File: src/rtl/frame_tracker_fsm.sv
// Frame tracker: follows the accepted beats of an Ethernet-over-AXI-Stream
// link, resolves stacked VLAN tags, tracks header/payload phase and reports
// per-frame length and error flags.
//
// Handshake: beat_accept is the already-qualified tvalid && tready of the
// monitored stream. A beat is consumed only in a cycle where beat_accept is
// high. The tracker never back-pressures, and it ignores tdata/tkeep/tlast
// in every other cycle.
module frame_tracker_fsm #(
    parameter int DATA_BYTES      = 1,
    parameter int MAX_VLAN_TAGS   = 2,
    parameter int MIN_FRAME_BYTES = 60,
    parameter int MAX_FRAME_BYTES = 1522,
    parameter int CNT_W           = $clog2(MAX_FRAME_BYTES + DATA_BYTES + 1)
) (
    input  logic                    clk,
    input  logic                    rst,
    input  logic                    beat_accept,
    input  logic [8*DATA_BYTES-1:0] tdata,
    input  logic [DATA_BYTES-1:0]   tkeep,
    input  logic                    tlast,
    output logic                    frame_start,
    output logic                    in_header,
    output logic                    in_payload,
    output logic                    header_done,
    output logic [4:0]              hdr_len,
    output logic [1:0]              vlan_tags,
    output logic [CNT_W-1:0]        frame_len,
    output logic                    frame_end,
    output logic                    err_runt,
    output logic                    err_oversize,
    output logic                    err_truncated,
    output logic [2:0]              state_dbg
);

    typedef enum logic [2:0] {
        IDLE    = 3'd0,
        HEADER  = 3'd1,
        PAYLOAD = 3'd2,
        DISCARD = 3'd3,
        END     = 3'd4
    } state_t;

    // At least one TPID slot is kept so the arrays stay legal when tags are disabled.
    localparam int TAG_SLOTS = (MAX_VLAN_TAGS > 0) ? MAX_VLAN_TAGS : 1;
    localparam int SUM_W     = CNT_W + 1;
    localparam logic [SUM_W-1:0] CNT_SAT = {1'b0, {CNT_W{1'b1}}};
    localparam logic [CNT_W-1:0] MIN_LEN = CNT_W'(MIN_FRAME_BYTES);
    localparam logic [CNT_W-1:0] MAX_LEN = CNT_W'(MAX_FRAME_BYTES);

    state_t           state;
    logic [CNT_W-1:0] byte_count;
    // TPID bytes seen so far, so a field split across beats can still be resolved.
    logic [7:0]       tpid_hi_q [TAG_SLOTS];
    logic [7:0]       tpid_lo_q [TAG_SLOTS];

    logic             starting;
    logic [CNT_W-1:0] base_count;
    logic [SUM_W-1:0] sum_count;
    logic [CNT_W-1:0] new_count;
    logic [7:0]       tpid_hi_d [TAG_SLOTS];
    logic [7:0]       tpid_lo_d [TAG_SLOTS];
    logic [1:0]       tags_next;
    logic [4:0]       hdr_len_next;
    logic             hdr_complete;
    logic             runt_now;
    logic             over_now;

    function automatic logic [SUM_W-1:0] keep_count(input logic [DATA_BYTES-1:0] keep);
        logic [SUM_W-1:0] n;
        n = '0;
        for (int i = 0; i < DATA_BYTES; i++) n = n + SUM_W'(keep[i]);
        return n;
    endfunction

    function automatic logic is_tpid(input logic [7:0] hi, input logic [7:0] lo);
        return ({hi, lo} == 16'h8100) || ({hi, lo} == 16'h88A8);
    endfunction

    // A beat taken in IDLE or END opens a new frame. It is held low during reset.
    assign starting    = beat_accept && !rst && ((state == IDLE) || (state == END));
    assign frame_start = starting;
    assign in_header   = (state == HEADER);
    assign in_payload  = (state == PAYLOAD) || (state == DISCARD);
    assign state_dbg   = state;

    // Per-beat byte accounting and header resolution for the beat on the bus.
    always_comb begin
        base_count = starting ? '0 : byte_count;
        sum_count  = {1'b0, base_count} + keep_count(tkeep);
        new_count  = (sum_count > CNT_SAT) ? CNT_SAT[CNT_W-1:0] : sum_count[CNT_W-1:0];
        runt_now   = new_count < MIN_LEN;
        over_now   = new_count > MAX_LEN;

        // Merge the TPID bytes from this beat into the ones already captured.
        for (int k = 0; k < TAG_SLOTS; k++) begin
            tpid_hi_d[k] = starting ? 8'h00 : tpid_hi_q[k];
            tpid_lo_d[k] = starting ? 8'h00 : tpid_lo_q[k];
            for (int i = 0; i < DATA_BYTES; i++) begin
                if (tkeep[i] && (base_count + CNT_W'(i) == CNT_W'(12 + 4 * k)))
                    tpid_hi_d[k] = tdata[8*i +: 8];
                if (tkeep[i] && (base_count + CNT_W'(i) == CNT_W'(13 + 4 * k)))
                    tpid_lo_d[k] = tdata[8*i +: 8];
            end
        end

        // Tag k counts only once its TPID is fully received and tag k-1 was found.
        tags_next = starting ? 2'd0 : vlan_tags;
        for (int k = 0; k < MAX_VLAN_TAGS; k++) begin
            if ((tags_next == 2'(k)) && (new_count > CNT_W'(13 + 4 * k)) &&
                is_tpid(tpid_hi_d[k], tpid_lo_d[k]))
                tags_next = 2'(k + 1);
        end

        // Once the count covers the resolved length, the field at hdr_len-2 has
        // already been judged non-TPID, or the tag limit was reached.
        hdr_len_next = 5'd14 + {1'b0, tags_next, 2'b00};
        hdr_complete = new_count >= CNT_W'(hdr_len_next);
    end

    // Frame phase, byte counter, TPID capture and registered status outputs.
    always_ff @(posedge clk or posedge rst) begin
        if (rst) begin
            state         <= IDLE;
            byte_count    <= '0;
            header_done   <= 1'b0;
            hdr_len       <= 5'd14;
            vlan_tags     <= 2'd0;
            frame_len     <= '0;
            frame_end     <= 1'b0;
            err_runt      <= 1'b0;
            err_oversize  <= 1'b0;
            err_truncated <= 1'b0;
            for (int k = 0; k < TAG_SLOTS; k++) begin
                tpid_hi_q[k] <= 8'h00;
                tpid_lo_q[k] <= 8'h00;
            end
        end else begin
            header_done <= 1'b0;
            frame_end   <= 1'b0;
            if (state == END) state <= IDLE;
            if (beat_accept) begin
                byte_count <= new_count;
                case (state)
                    IDLE, END, HEADER: begin
                        if (starting) begin
                            err_runt      <= 1'b0;
                            err_oversize  <= 1'b0;
                            err_truncated <= 1'b0;
                        end
                        for (int k = 0; k < TAG_SLOTS; k++) begin
                            tpid_hi_q[k] <= tpid_hi_d[k];
                            tpid_lo_q[k] <= tpid_lo_d[k];
                        end
                        vlan_tags <= tags_next;
                        hdr_len   <= hdr_len_next;
                        if (hdr_complete) header_done <= 1'b1;
                        if (tlast) begin
                            state         <= END;
                            frame_end     <= 1'b1;
                            frame_len     <= new_count;
                            err_runt      <= runt_now;
                            err_oversize  <= over_now;
                            err_truncated <= !hdr_complete;
                        end else begin
                            state <= hdr_complete ? PAYLOAD : HEADER;
                        end
                    end
                    PAYLOAD, DISCARD: begin
                        if (tlast) begin
                            state        <= END;
                            frame_end    <= 1'b1;
                            frame_len    <= new_count;
                            err_runt     <= runt_now;
                            err_oversize <= over_now;
                        end else if (over_now) begin
                            state        <= DISCARD;
                            err_oversize <= 1'b1;
                        end
                    end
                    default: state <= IDLE;
                endcase
            end
        end
    end

endmodule

File: config.mk
export PLATFORM = asap7
export DESIGN_NAME = frame_tracker_fsm
export DESIGN_NICKNAME = d
export VERILOG_FILES = /design/src/rtl/frame_tracker_fsm.sv
export SDC_FILE = /design/constraint.sdc
export NUM_CORES = 1
export LEC_CHECK = 0
export BUFFER_PORTS_ARGS = -buffer_cell BUFx4_ASAP7_75t_R
export CAP_MARGIN = 10
export CORE_MARGIN = 1
export CORE_UTILIZATION = 50
export CORNER = WC
export DETAILED_ROUTE_END_ITERATION = 8
export GPL_TIMING_DRIVEN = 0
export PLACE_DENSITY_LB_ADDON = 0.15
export SYNTH_ARGS = -nofsm -noshare
export SYNTH_HDL_FRONTEND = slang
export SYNTH_SLANG_ARGS = --single-unit
File: constraint.sdc
# times in ps, capacitances in fF
create_clock -name clk -period 2350 [get_ports clk]
set_input_delay 0 -clock clk [delete_from_list [all_inputs] [get_ports clk]]
set_output_delay 0 -clock clk [all_outputs]
set_load 3 [all_outputs]
## Yosys cells after proc, flatten, opt, wreduce, memory -nomap -nowiden

Index checks and enable logic that the tools add are counted.

- Register bits: 69
- Output and inout port bits: 29
- Logic and storage cells: 101

- $add $sub $neg: 2
- $lt $le $gt $ge: 6
- Equal/unequal tests: 16
- Muxes and demuxes: 35
- Reductions and logical operators: 28

Operator list:

| kind | count |
|---|---|
| 16-bit == test (second input constant) | 4 |
| 8-bit 2-to-1 mux | 8 |
| 11-bit by 4-bit == test with 1-bit output (second input constant) | 2 |
| 11-bit by 5-bit == test with 1-bit output (second input constant) | 2 |
| 11-bit 2-to-1 mux | 2 |
| 3-bit 2-to-1 mux | 5 |
| 1-bit 2-to-1 mux | 13 |
| 11-bit by 1-bit adder with 12-bit output | 1 |
| 12-bit by 11-bit > comparator with 1-bit output (second input constant) | 1 |
| 11-bit by 5-bit >= comparator with 1-bit output | 1 |
| 11-bit > comparator (second input constant) | 1 |
| 11-bit by 4-bit > comparator with 1-bit output (second input constant) | 1 |
| 11-bit by 5-bit > comparator with 1-bit output (second input constant) | 1 |
| 11-bit by 6-bit less-than comparator with 1-bit output (second input constant) | 1 |
| 1-bit logical AND | 10 |
| 2-bit 2-to-1 mux | 4 |
| 4-bit AND reduction | 2 |
| 3-bit by 2-bit == test with 1-bit output (second input constant) | 2 |
| 3-bit != test (second input constant) | 2 |
| 3-bit case mux with 2 select lines | 1 |
| 3-bit AND reduction | 2 |
| 4-bit by 4-bit adder with 5-bit output (first input constant) | 1 |
| 5-bit OR reduction | 1 |
| 1-bit logical OR | 4 |
| 12 further kinds | 15 |

## Depth between registers and ports, before layout

Gate-level depths: netlist (run 1).

- Depth after elaboration: 21
- Mapped depth: 13

## Worst setup path before layout (run 1)

No wires, ideal clock.

- Kind: input port to flip-flop
- Start point: input rst
- End point: register state[1], in the netlist state_dbg[1]
- Arrival: 870.1 ps
- Data required time: 2315.6 ps
- Setup slack: 1445.5 ps
- Stages: 11
- Path through: INVx1 > AO31x2 > OR3x1 > XNOR2x2 > AND4x1 > AO221x2 > AND3x2 > AO32x1 > OR4x1 > NAND2x1 > AO31x2

- Longest elaborated chain between the ends: 21
- Elaborated cells between the ends (all ways): 49
- Those cells by class: add/sub (2); order compare (5); eq/ne (9); mux (19); reduce/logical (14)

RTL lines:

| element | line | text |
|---|---|---|
| start: declaration | 17 | `input logic rst,` |
| 1-bit zero test (no line) * | n/a |  |
| 1-bit logical AND * (2 in series) | 81 | `assign starting = beat_accept && !rst && ((state == IDLE) \|\| (state == END));` |
| 11-bit 2-to-1 mux | 89 | `base_count = starting ? '0 : byte_count;` |
| 11-bit by 1-bit adder with 12-bit output, or another cell as far along | 90 | `sum_count = {1'b0, base_count} + keep_count(tkeep);` |
| 12-bit by 11-bit > comparator with 1-bit output, or another cell as far along | 91 | `new_count = (sum_count > CNT_SAT) ? CNT_SAT[CNT_W-1:0] : sum_count[CNT_W-1:0];` |
| 11-bit 2-to-1 mux, or another cell as far along | 91 |  |
| 11-bit by 4-bit > comparator with 1-bit output or 16-bit == test (tied branches) | 110, 77 |  |
| 1-bit logical AND or 1-bit logical OR (tied branches) | 110, 77 |  |
| [... 3 more ...] | n/a |  |
| 1-bit logical AND (2 in series) | 110 | `if ((tags_next == 2'(k)) && (new_count > CNT_W'(13 + 4 * k)) &&` |
| 2-bit 2-to-1 mux | 110 |  |
| 4-bit by 4-bit adder with 5-bit output | 117 | `hdr_len_next = 5'd14 + {1'b0, tags_next, 2'b00};` |
| 11-bit by 5-bit >= comparator with 1-bit output | 118 | `hdr_complete = new_count >= CNT_W'(hdr_len_next);` |
| 2-bit 2-to-1 mux | 166 | `state <= hdr_complete ? PAYLOAD : HEADER;` |
| 3-bit 2-to-1 mux | 158 | `if (tlast) begin` |
| 3-bit case mux with 2 select lines * | 144 | `case (state)` |
| 3-bit 2-to-1 mux * | 142 | `if (beat_accept) begin` |
| end signal: assignment | 166 |  |
| end: declaration | 51 | `state_t state;` |

Mark *: on every way between the ends. The rest lies on a longest branch, timed or not.
A chain may end at the register's enable or synchronous reset.

## Worst setup path after layout (run 1)

- Start point: register state[1], in the netlist state_dbg[1]
- End point: register state[1], in the netlist state_dbg[1]

- Longest elaborated chain between the ends: 21
- Elaborated cells between the ends (all ways): 56
- Those cells by class: add/sub (2); order compare (5); eq/ne (13); mux (20); reduce/logical (16)

RTL lines:

| element | line |
|---|---|
| 3-bit == test or 3-bit zero test (tied branches) | 81, 141, 144 |
| 1-bit logical OR | 81 |
| 1-bit logical AND | 81 |
| 11-bit 2-to-1 mux | 89 |
| 11-bit by 1-bit adder with 12-bit output, or another cell as far along | 90 |
| 12-bit by 11-bit > comparator with 1-bit output, or another cell as far along | 91 |
| 11-bit 2-to-1 mux, or another cell as far along | 91 |
| 11-bit by 4-bit > comparator with 1-bit output or 16-bit == test (tied branches) | 110, 77 |
| [... 4 more ...] | n/a |
| 1-bit logical AND (2 in series) | 110 |
| 2-bit 2-to-1 mux | 110 |
| 4-bit by 4-bit adder with 5-bit output | 117 |
| 11-bit by 5-bit >= comparator with 1-bit output | 118 |
| 2-bit 2-to-1 mux | 166 |
| 3-bit 2-to-1 mux | 158 |
| 3-bit case mux with 2 select lines | 144 |
| 3-bit 2-to-1 mux * | 142 |

Marks and branches as above.

==> results of run 1 <==
synthesized netlist by cell type, drive strengths merged:
| cell type | n | share of area [%] |
|---|---|---|
| AND2 | 22 | 2.9 |
| AND3 | 22 | 2.9 |
| AND4 | 14 | 2.2 |
| AND5 | 7 | 1.5 |
| AO21 | 38 | 5.0 |
| AO221 | 4 | 0.90 |
| AO31 | 4 | 1.4 |
| AO32 | 28 | 4.9 |
| AOI21 | 17 | 3.0 |
| AOI211 | 3 | 0.79 |
| AOI22 | 1 | 0.22 |
| BUF | 54 | 6.3 |
| DFFASRHQN | 67 | 38 |
| INV | 71 | 4.7 |
| NAND2 | 33 | 4.3 |
| NAND3 | 3 | 0.72 |
| NOR2 | 15 | 2.0 |
| NOR3 | 5 | 1.2 |
| OA21 | 31 | 4.8 |
| OA211 | 2 | 0.35 |
| OA22 | 1 | 0.22 |
| OA221 | 1 | 0.35 |
| OA31 | 2 | 0.66 |
| OAI21 | 5 | 0.88 |
| OAI22 | 1 | 0.22 |
| OR2 | 17 | 2.2 |
| OR3 | 11 | 1.4 |
| OR4 | 14 | 2.2 |
| OR5 | 8 | 1.4 |
| TIEHI | 1 | 0.066 |
| TIELO | 1 | 0.066 |
| XNOR2 | 5 | 1.2 |
| XOR2 | 3 | 0.72 |
flip-flops by register name, summed over array words and instances (netlist names):
register / flops
byte_count: 11
err_oversize: 1
err_runt: 1
err_truncated: 1
frame_end: 1
frame_len: 11
hdr_len: 3
header_done: 1
state_dbg: 3
tpid_hi_q: 16
tpid_lo_q: 16
vlan_tags: 2
critical path: cells and delay by family, from the launching register on:
family / cells / cell delay, ps
buffers and inverters: 2 / 71
AOI/OAI and AO/OA: 3 / 156
and+or+nand+nor: 8 / 463
DFF: 1 / 123
area by class of cell:
cell class	count	area (um^2)
tie	69	3.02
clock buffer	12	1.50
timing repair buffer	54	5.45
clock inverter	4	0.365
buffer	54	4.18
fill	739	50.7
sequential	67	25.4
tap	84	2.45
multi-input combinational	317	33.6
inverter	71	3.15
worst max-delay path by stage:
stage | start | cells after the start | to | slack, ps
5_1_grt | state_dbg[1] | 13 | state_dbg[1] | 1496
3_5_place_dp | state_dbg[1] | 12 | header_done | 1547
2_1_floorplan | rst | 11 | state_dbg[1] | 1446
6_report | state_dbg[1] | 13 | state_dbg[1] | 1508
4_1_cts | state_dbg[1] | 13 | state_dbg[1] | 1521
3_3_place_gp | rst | 12 | header_done | 1239
power breakdown:
part / total (mW) / switching [mW] / internal, mW
sequential: 0.0330 / 0.00418 / 0.0287
clock: 0.0201 / 0.0101 / 0.0100
combinational: 0.0526 / 0.0267 / 0.0253
total: 0.106 / 0.0409 / 0.0640
per-layer routing:
metal	routed length, um	up-vias	track usage (%)
M7	0	-	0
M4	161	27	2.27
M6	0	0	0
M5	29	0	2.86
M1	-	1964	-
M2	544	2877	24.0
M3	745	365	21.1
cells by family after synthesis:
| kind of cell | Yosys count | synth area share, % |
|---|---|---|
| compound gates | 138 | 23.7 |
| xor+xnor | 8 | 1.93 |
| buf+inv | 125 | 11.0 |
| flops | 67 | 38.3 |
| other cells | 2 | 0.132 |
| simple gates | 171 | 25.0 |
placed cells by master (no fill, tap or decap), types with 21 or more instances in the layout:
cell type and n:
INVx1 69, TIEHIx1 68, DFFASRHQNx1 67, BUFx2 60, BUFx4 46, AO21x1 38
NAND2x1 33, OA21x2 31, AO32x1 28, AND2x2 22, AND3x1 21
metrics by stage:
step                instance area (um^2)  power (mW)  cells
floorplan                           69.3      0.0743    578
global placement                    75.5      0.0849    699
detailed placement                  76.1      0.0855    701
CTS                                 79.1       0.106    732
global route                        79.1       0.110    732
finish                              79.1       0.106    732
==> impl_results.md, run 1 <==
- Status: finished, final reports clean
- Critical path capture point type: register
- Root Buffer: BUFx4
- H-tree levels: 3
- Worst-path cell chain: NAND2x1, OR3x1, INVx2, OR4x1, OR4x1, AND4x1, AO221x2, AND3x2, AO32x1, OR4x1, NAND2x1, AO31x2, BUFx2
- WHS Endpoint: byte_count[0]
- Max-Cap Viols: 0
- Final core occ: between 60% and 70%
- Final setup violation count: 0
- Antenna diode count: 0
- Cts hold-fix bufs: 15
- Fraction of layout cells with a size suffix above 1: 33.5%
- Routed Antenna Nets: 0
- Global-route wire length before repair: 2.36 mm
- GRT Total Usage: approximately 10%
- Largest net degree at the start of global routing: 28
- Clock-pin slew on the worst setup and hold paths: 33 ps
- FF+latch count, synth: 67
- Layout Nets: 656
- DRC viols: 0
- Hold path depth: 5
- Routed WL per cell: approximately 2.0 um
- Max Fclk: roughly 1.2 GHz
- Worst path most repeated cell: OR4x1
- Syn avg cell area: about 0.13 um^2
- Max_slew headroom: 58.2%
- RD Place Congestion: around 0.59
- CTS tree: done
- Detailed Routing Iterations Pass 1: 4
- Worst hold start: tkeep
- Distinct cell type count after synthesis: 39
- Core box area: roughly 130 um^2
- Global-route congestion overflow total: 0
- Hold Violations, Final: 0
- Hpwl dp: 1.12 mm
- Reg2reg end: state_dbg[1]
- Final Skew: roughly 6.5 ps
- Worst Path Max Fanout: 10
- Pleak: about 850 nW
- Minimum clock period: roughly 840 ps
- Fin crit share: between 30% and 40%
- Total Routed Length: 1.48 mm
- FF-to-FF path depth: 13
- Power per Cell Area: ~1300 nW/um^2
- Vias in the first global route: 4,724
- Mapped Area: approximately 66 um^2
- Initial DRC count: between 100 and 150
- Ys Warns: 1
- CTS buffer count: 9
- Starting Density: 51.1%
- Die Area: between 150 and 200 um^2
- CTS Sinks: 67
- R2R setup slack: about 1500 ps
- Worst-margin pin slew: around 130 ps
- Peak supply drop: roughly 0.48 mV
- Io pins: 42
- Setup TNS: 0 ps
- Total number of vias: 5,233
- I/O Buffers: 37
- WP data required: about 2400 ps
- Die X: 13.5 um
- Unrepaired setup endpoints after global routing: no
- Area growth from synthesis to layout: 19.2%
- Hold Crit Class: input port to register
- Worst skew pair latency: approximately 93 ps
- Crit-path slowest cell: DFFASRHQNx1
- Sequential share of the synthesized area: 38.3%
- Clk buf depth: 2
- WS Path Type: register to register
- Num rows: 42
- Final WS setup: roughly 1500 ps
- Reg2reg start: state_dbg[1]
- Pre-CTS setup slack: 1547 ps
- Post-CTS setup buffers: 0
- Max Slew Vio Count: 0
- Cell count after synthesis: a little over 500
- Hold_ws: between 9 and 10 ps
- Die Ht: ~14 um
- CP Launch Type: register
- CP arrival: 910 ps
- CTS-repair resized insts: 0
- Drt via density: around 7.1
- Slowest stage delay, CP: 123 ps
Power figures use the tool's default switching activity.
==> run 2, diff against run 1 <==
- clock period: 2350 -> 780 ps (I/O delays scaled with it)
==> impl_results.md, run 2 (synthesis gave the netlist of run 1 again) <==
- Status: finished, final reports clean
- CTS buffer count: 9
- Worst skew pair latency: 94 ps
- RD Place Congestion: a little under 0.6
- GR peak layer: M2
- Internal power: about 0.2 mW
- Total Routed Length: about 1.5 mm
- Hpwl dp: ~1.1 mm
- Total number of vias: ~5,400
- Max Fclk: approximately 1.3 GHz
- Switching Share: 39.0%
- Area growth from synthesis to layout: 22.3%
- Layout Nets: roughly 680
- Die Area: roughly 180 um^2
- Clock-pin slew on the worst setup and hold paths: ~36 ps
- Hold Violations, Final: 0
- Die Ht: between 10 and 15 um
- Peak supply drop: ~1.6 mV
- Largest net degree at the start of global routing: 28
- Die X: approximately 14 um
- CP arrival: 836 ps
- Worst-margin pin slew: approximately 130 ps
- Clock network fraction of total power: a little under a fifth
- Core box area: 130 um^2
- Minimum clock period: about 770 ps
- Switching power: about 0.13 mW
- WS Path Type: register to register
- Routed WL per cell: roughly 2.0 um
- WP data required: 845 ps
- M4 global-route usage: under 10%
- Global-route wire length before repair: 2.40 mm
- I/O Buffers: 37
- Pleak: about 890 nW
- Max_slew headroom: roughly 59%
- Drt via density: 7.13
- Power per Cell Area: between 3000 and 4000 nW/um^2
- GR Util M2: between 20% and 30%
- Max Slew Vio Count: 0
- GRT M3 Usage: between 20% and 30%
- Detailed Routing Iterations Pass 1: 3
- Num rows: 42
- Hold_ws: about 8.5 ps
- Sequential power share: between 30% and 40%
- Fraction of layout cells with a size suffix above 1: a little over a third
- Routed Antenna Nets: 0
- Worst Path Max Fanout: 10
- Clk buf depth: 2
- Antenna diode count: 0
- Global-route congestion overflow total: 0
- Fin crit share: 98.8%
- Root Buffer: BUFx4
- CTS Sinks: 67
- Regs by FF count: tpid_hi_q: 16 flops, tpid_lo_q: 16 flops
- CP Launch Type: register
- Initial DRC count: 176
- GRT Total Usage: 10.5%
- DRC viols: 0
- Hold Crit Class: input port to register
- Final Skew: between 6 and 7 ps
- Most frequent cells in the layout: BUFx2, INVx1, TIEHIx1
- Most common cell after layout, fill and taps aside: BUFx2
- Max-Cap Viols: 0
- Io pins: 42
- Reg2reg start: state_dbg[0]
- Critical path capture point type: register
- H-tree levels: 3
- Vias in the first global route: between 4,000 and 5,000
- Unrepaired setup endpoints after global routing: no
- Starting Density: 51.1%
- Worst hold start: tlast
- Final setup violation count: 0
- Logic pwr share: roughly half
- Final WS setup: ~9 ps
- Pre-CTS setup slack: -26.6 ps
- CTS tree: done
- CP Launch Point: state_dbg[0]
==> run 2: changes by cell type in the layout (fill, tap and decap cells not counted), moves of 2 or more <==
cell,delta
AND3x1,-2
BUFx2,+18
BUFx6f,+2
INVx5,-2
==> run 2: final timing paths <==
check	to	slack, ps	depth (start not counted)
max	state_dbg[1]	9	12
min	state_dbg[1]	9	5
max reg2reg	state_dbg[1]	9	12
min reg2reg	frame_len[7]	84	1
max in group asynchronous	tpid_lo_q[6]	633	8
min in group asynchronous	hdr_len[3]	27	6
==> run 2: per-stage QoR <==
stage | utilization, % | std cells | TNS, ps | instance area (um^2) | power, mW
finish | 62.5 | 751 | 0 | 81.1 | 0.324
global placement | 58.2 | 699 | -256 | 75.5 | 0.254
floorplan | - | 578 | 0 | 69.3 | 0.222
global route | 62.5 | 751 | 0 | 81.1 | 0.335
detailed placement | 58.7 | 701 | -62.7 | 76.2 | 0.256
CTS | 61.3 | 737 | 0 | 79.5 | 0.319
==> run 2: area by class of cell <==
class / instances / area, um^2
clock buffers: 12 / 1.50
multi-input cells: 317 / 34.0
repair buffers: 73 / 6.97
inverters: 71 / 3.16
fillers: 747 / 48.7
clock inverters: 4 / 0.365
tie cells: 69 / 3.02
well taps: 84 / 2.45
flip-flops and latches: 67 / 25.4
plain buffers: 54 / 4.24
==> run 2: power groups by stage <==
stage | clock network, mW | logic [mW] | registers, mW
2_1_floorplan | 0 | 0.123 | 0.0989
3_3_place_gp | 0 | 0.153 | 0.101
3_5_place_dp | 0 | 0.156 | 0.101
4_1_cts | 0.0616 | 0.159 | 0.0984
5_1_grt | 0.0643 | 0.172 | 0.0987
6_report | 0.0608 | 0.166 | 0.0979
==> run 2: timing repair <==
action	4_1_cts	5_1_grt
resized for setup	1	7
pin swaps	3	6
endpoints found under the hold margin	58	0
endpoints found under the setup margin	4	2
hold buffers	16	0
setup buffers	4	14
==> run 2: critical path: stages, from the launching register on <==
cell and delay [ps]:
DFFASRHQNx1 102, NAND2x1 45, OR3x1 51, INVx3 34, OR4x1 73, OR4x1 79, AND4x1 44, AO221x2 73
AND3x2 41, AO32x1 48, OR4x1 73, NAND2x1 38, AO31x2 37
==> run 2: layer usage <==
metal	wire, um	vias up	share of wire [%]
M1	-	2001	-
M4	157	35	10
M5	29	0	1.9
M3	788	357	51
M2	558	2962	36
M6	0	0	0
M7	0	-	0
==> run 3, diff against run 2 <==
- ABC_AREA: default -> 1
- CTS_CLUSTER_DIAMETER: default -> 20
==> impl_results.md, run 3 <==
- Top_reg_cell synth: DFFASRHQNx1
- Fin crit share: between 90% and 100%
- RD Place Congestion: around 0.56
- H-tree levels: 3
- Syn avg cell area: 0.126 um^2
- Worst-margin pin slew: around 130 ps
- Max Fclk: between 1 and 1.5 GHz
- Clock network fraction of total power: a little over a tenth
- Sequential power share: 26.0%
- Routed Antenna Nets: 0
- Max-Cap Viols: 0
- Hold Crit Class: input port to register
- CP Launch Type: register
- I/O Buffers: 37
- Switching power: 0.251 mW
- Most numerous cell in the Yosys netlist: NOR2x1
- Largest area contributor in the netlist: DFFASRHQNx1
- FF+latch count, synth: 67
- Power per Cell Area: 5370 nW/um^2
- Max Slew Vio Count: 0
- Initial DRC count: about 120
- WL M4: 133 um
- Antenna diode count: 0
- Logic pwr share: 63.0%
- Layout Nets: around 830
- Total number of vias: approximately 6,100
- GRT Total Usage: around a tenth
- Hold_ws: approximately 7.2 ps
- Placed cells: between 800 and 900
- Async set or reset register ratio after synthesis: 100%
- Global-route congestion overflow total: 0
- CP arrival: 819 ps
- M3 wire len: 929 um
- WP data required: 851 ps
- Hpwl dp: about 1.3 mm
- Drt via density: ~6.6
- Final Instance Count excl. Fillers: ~900
- Most common cell after layout, fill and taps aside: NOR2x1
- Area growth from synthesis to layout: 19.7%
- Global-route wire length before repair: ~2.8 mm
- Regs by FF count: tpid_hi_q: 16 flops, tpid_lo_q: 16 flops
- Final Skew: roughly 6.8 ps
- Final core occ: a little over 60%
- Vias in the first global route: 5,519
- Mapped Area: approximately 82 um^2
- Root Buffer: BUFx4
- Distinct cell type count after synthesis: 37
- Largest net degree at the start of global routing: 66
- Total Power: 0.525 mW
- Unrepaired setup endpoints after global routing: no
- Num rows: 47
- Cell count after synthesis: 647
- Routed WL per cell: a little under 2 um
- CTS tree: done
- Clock-pin slew on the worst setup and hold paths: 36 ps
- Detailed Routing Iterations Pass 1: 3
- Hold Violations, Final: 0
- WL M2: approximately 660 um
- Sequential share of the synthesized area: 31.1%
- Clk buf depth: 2
- DRC viols: 0
- Pleak: around 1100 nW
- Worst skew pair latency: 94 ps
- Total Routed Length: ~1.8 mm
- Final setup violation count: 0
- Die Area: between 200 and 250 um^2
- Switching Share: between 40 and 50%
- Core box area: ~160 um^2
- Io pins: between 40 and 50
- Worst Path Max Fanout: 10
- Peak supply drop: around 1.4 mV
- Starting Density: between 50% and 60%
- Die Ht: between 10 and 15 um
- CTS buffer count: 9
- Fraction of layout cells with a size suffix above 1: 25.2%
- Status: finished, final reports clean
- Minimum clock period: ~750 ps
- CTS Sinks: 67
- Max_slew headroom: between 50% and 60%
- Top cells by count, synth: NOR2x1, INVx1, OAI21x1, DFFASRHQNx1, AO21x1
- Most frequent cells in the layout: NOR2x1, INVx1, OAI21x1
- Internal power: ~0.27 mW
- Critical path capture point type: register
- Synth top area share: roughly 31%
- WS Path Type: register to register
- Synth area leaders: DFFASRHQNx1, NOR2x1, OAI21x1, AO21x1, NAND2x1
- Die X: around 15 um
- Ys Warns: 1
==> run 3: layout make-up <==
type | instances | area, um^2
fill | 854 | 63.9
buffer | 30 | 2.96
tap | 94 | 2.74
multi-input combinational | 465 | 49.9
sequential | 67 | 25.4
inverter | 83 | 3.86
clock inverter | 5 | 0.423
timing repair buffer | 91 | 8.21
clock buffer | 11 | 1.30
tie | 69 | 3.02
==> run 3: logic make-up (layout without fill, tap and decap cells) <==
| family | count (synthesis) | after routing | synth area share, % |
|---|---|---|---|
| AND/OR/NAND/NOR | 286 | 286 | 36.7 |
| other | 2 | 69 | 0.107 |
| flip-flops | 67 | 67 | 31.1 |
| AO/OA/AOI/OAI | 173 | 173 | 22.8 |
| XOR/XNOR | 6 | 6 | 1.18 |
| buffers and inverters | 113 | 220 | 8.06 |
==> run 3: what timing repair did <==
item / CTS / global route
setup buffers: 9 / 26
hold buffers: 18 / 1
hold endpoints to repair: 100 / 1
pin swaps: 5 / 19
setup endpoints to repair: 4 / 4
==> run 3: final timing paths <==
| path | startpoint | endpoint | slack, ps | cells past startpoint |
|---|---|---|---|---|
| setup / recovery | state_dbg[1] | state_dbg[1] | 32 | 18 |
| hold / removal | beat_accept | byte_count[7] | 7 | 4 |
| setup reg to reg | state_dbg[1] | state_dbg[1] | 32 | 18 |
| hold reg to reg | hdr_len[3] | hdr_len[3] | 84 | 1 |
| max in group asynchronous | rst | tpid_hi_q[1] | 666 | 6 |
| min in group asynchronous | rst | hdr_len[2] | 28 | 6 |
==> run 3: metal layers <==
layer  track usage, %  up-vias  part of all wire (%)
M7                  0        -                     0
M6                  0        0                     0
M5               2.69        0                   2.3
M4               1.85       38                   7.6
M3               22.0      301                    53
M2               23.1     3393                    37
M1                  -     2335                     -
==> run 3: critical path, stage by stage, from the launching register on <==
cell         delay (ps)
DFFASRHQNx1         119
AND2x4               56
BUFx2                35
AOI22x1              29
NOR2x2               32
NAND2x1              29
BUFx6f               42
INVx2                17
NAND2x2              40
OAI21x1              32
AND2x2               41
NAND3x1              26
NAND2x2              26
NAND3x2              38
AOI21x1              27
NOR3x1               29
OAI21x1              34
NAND2x2              28
OA21x2               37
==> run 3: through the flow <==
stage	setup TNS (ps)	setup WS, ps	instance area, um^2
floorplan	0	27.6	84.7
global placement	-646	-121	91.2
detailed placement	-665	-123	91.2
CTS	0	0.381	95.1
global route	0	1.90	97.8
finish	0	31.5	97.8
==> run 3: power groups by stage <==
stage | Combinational [mW] | Sequential [mW] | Clock (mW)
2_1_floorplan | 0.264 | 0.136 | 0
3_3_place_gp | 0.310 | 0.139 | 0
3_5_place_dp | 0.312 | 0.139 | 0
4_1_cts | 0.319 | 0.137 | 0.0584
5_1_grt | 0.346 | 0.139 | 0.0613
6_report | 0.331 | 0.137 | 0.0577
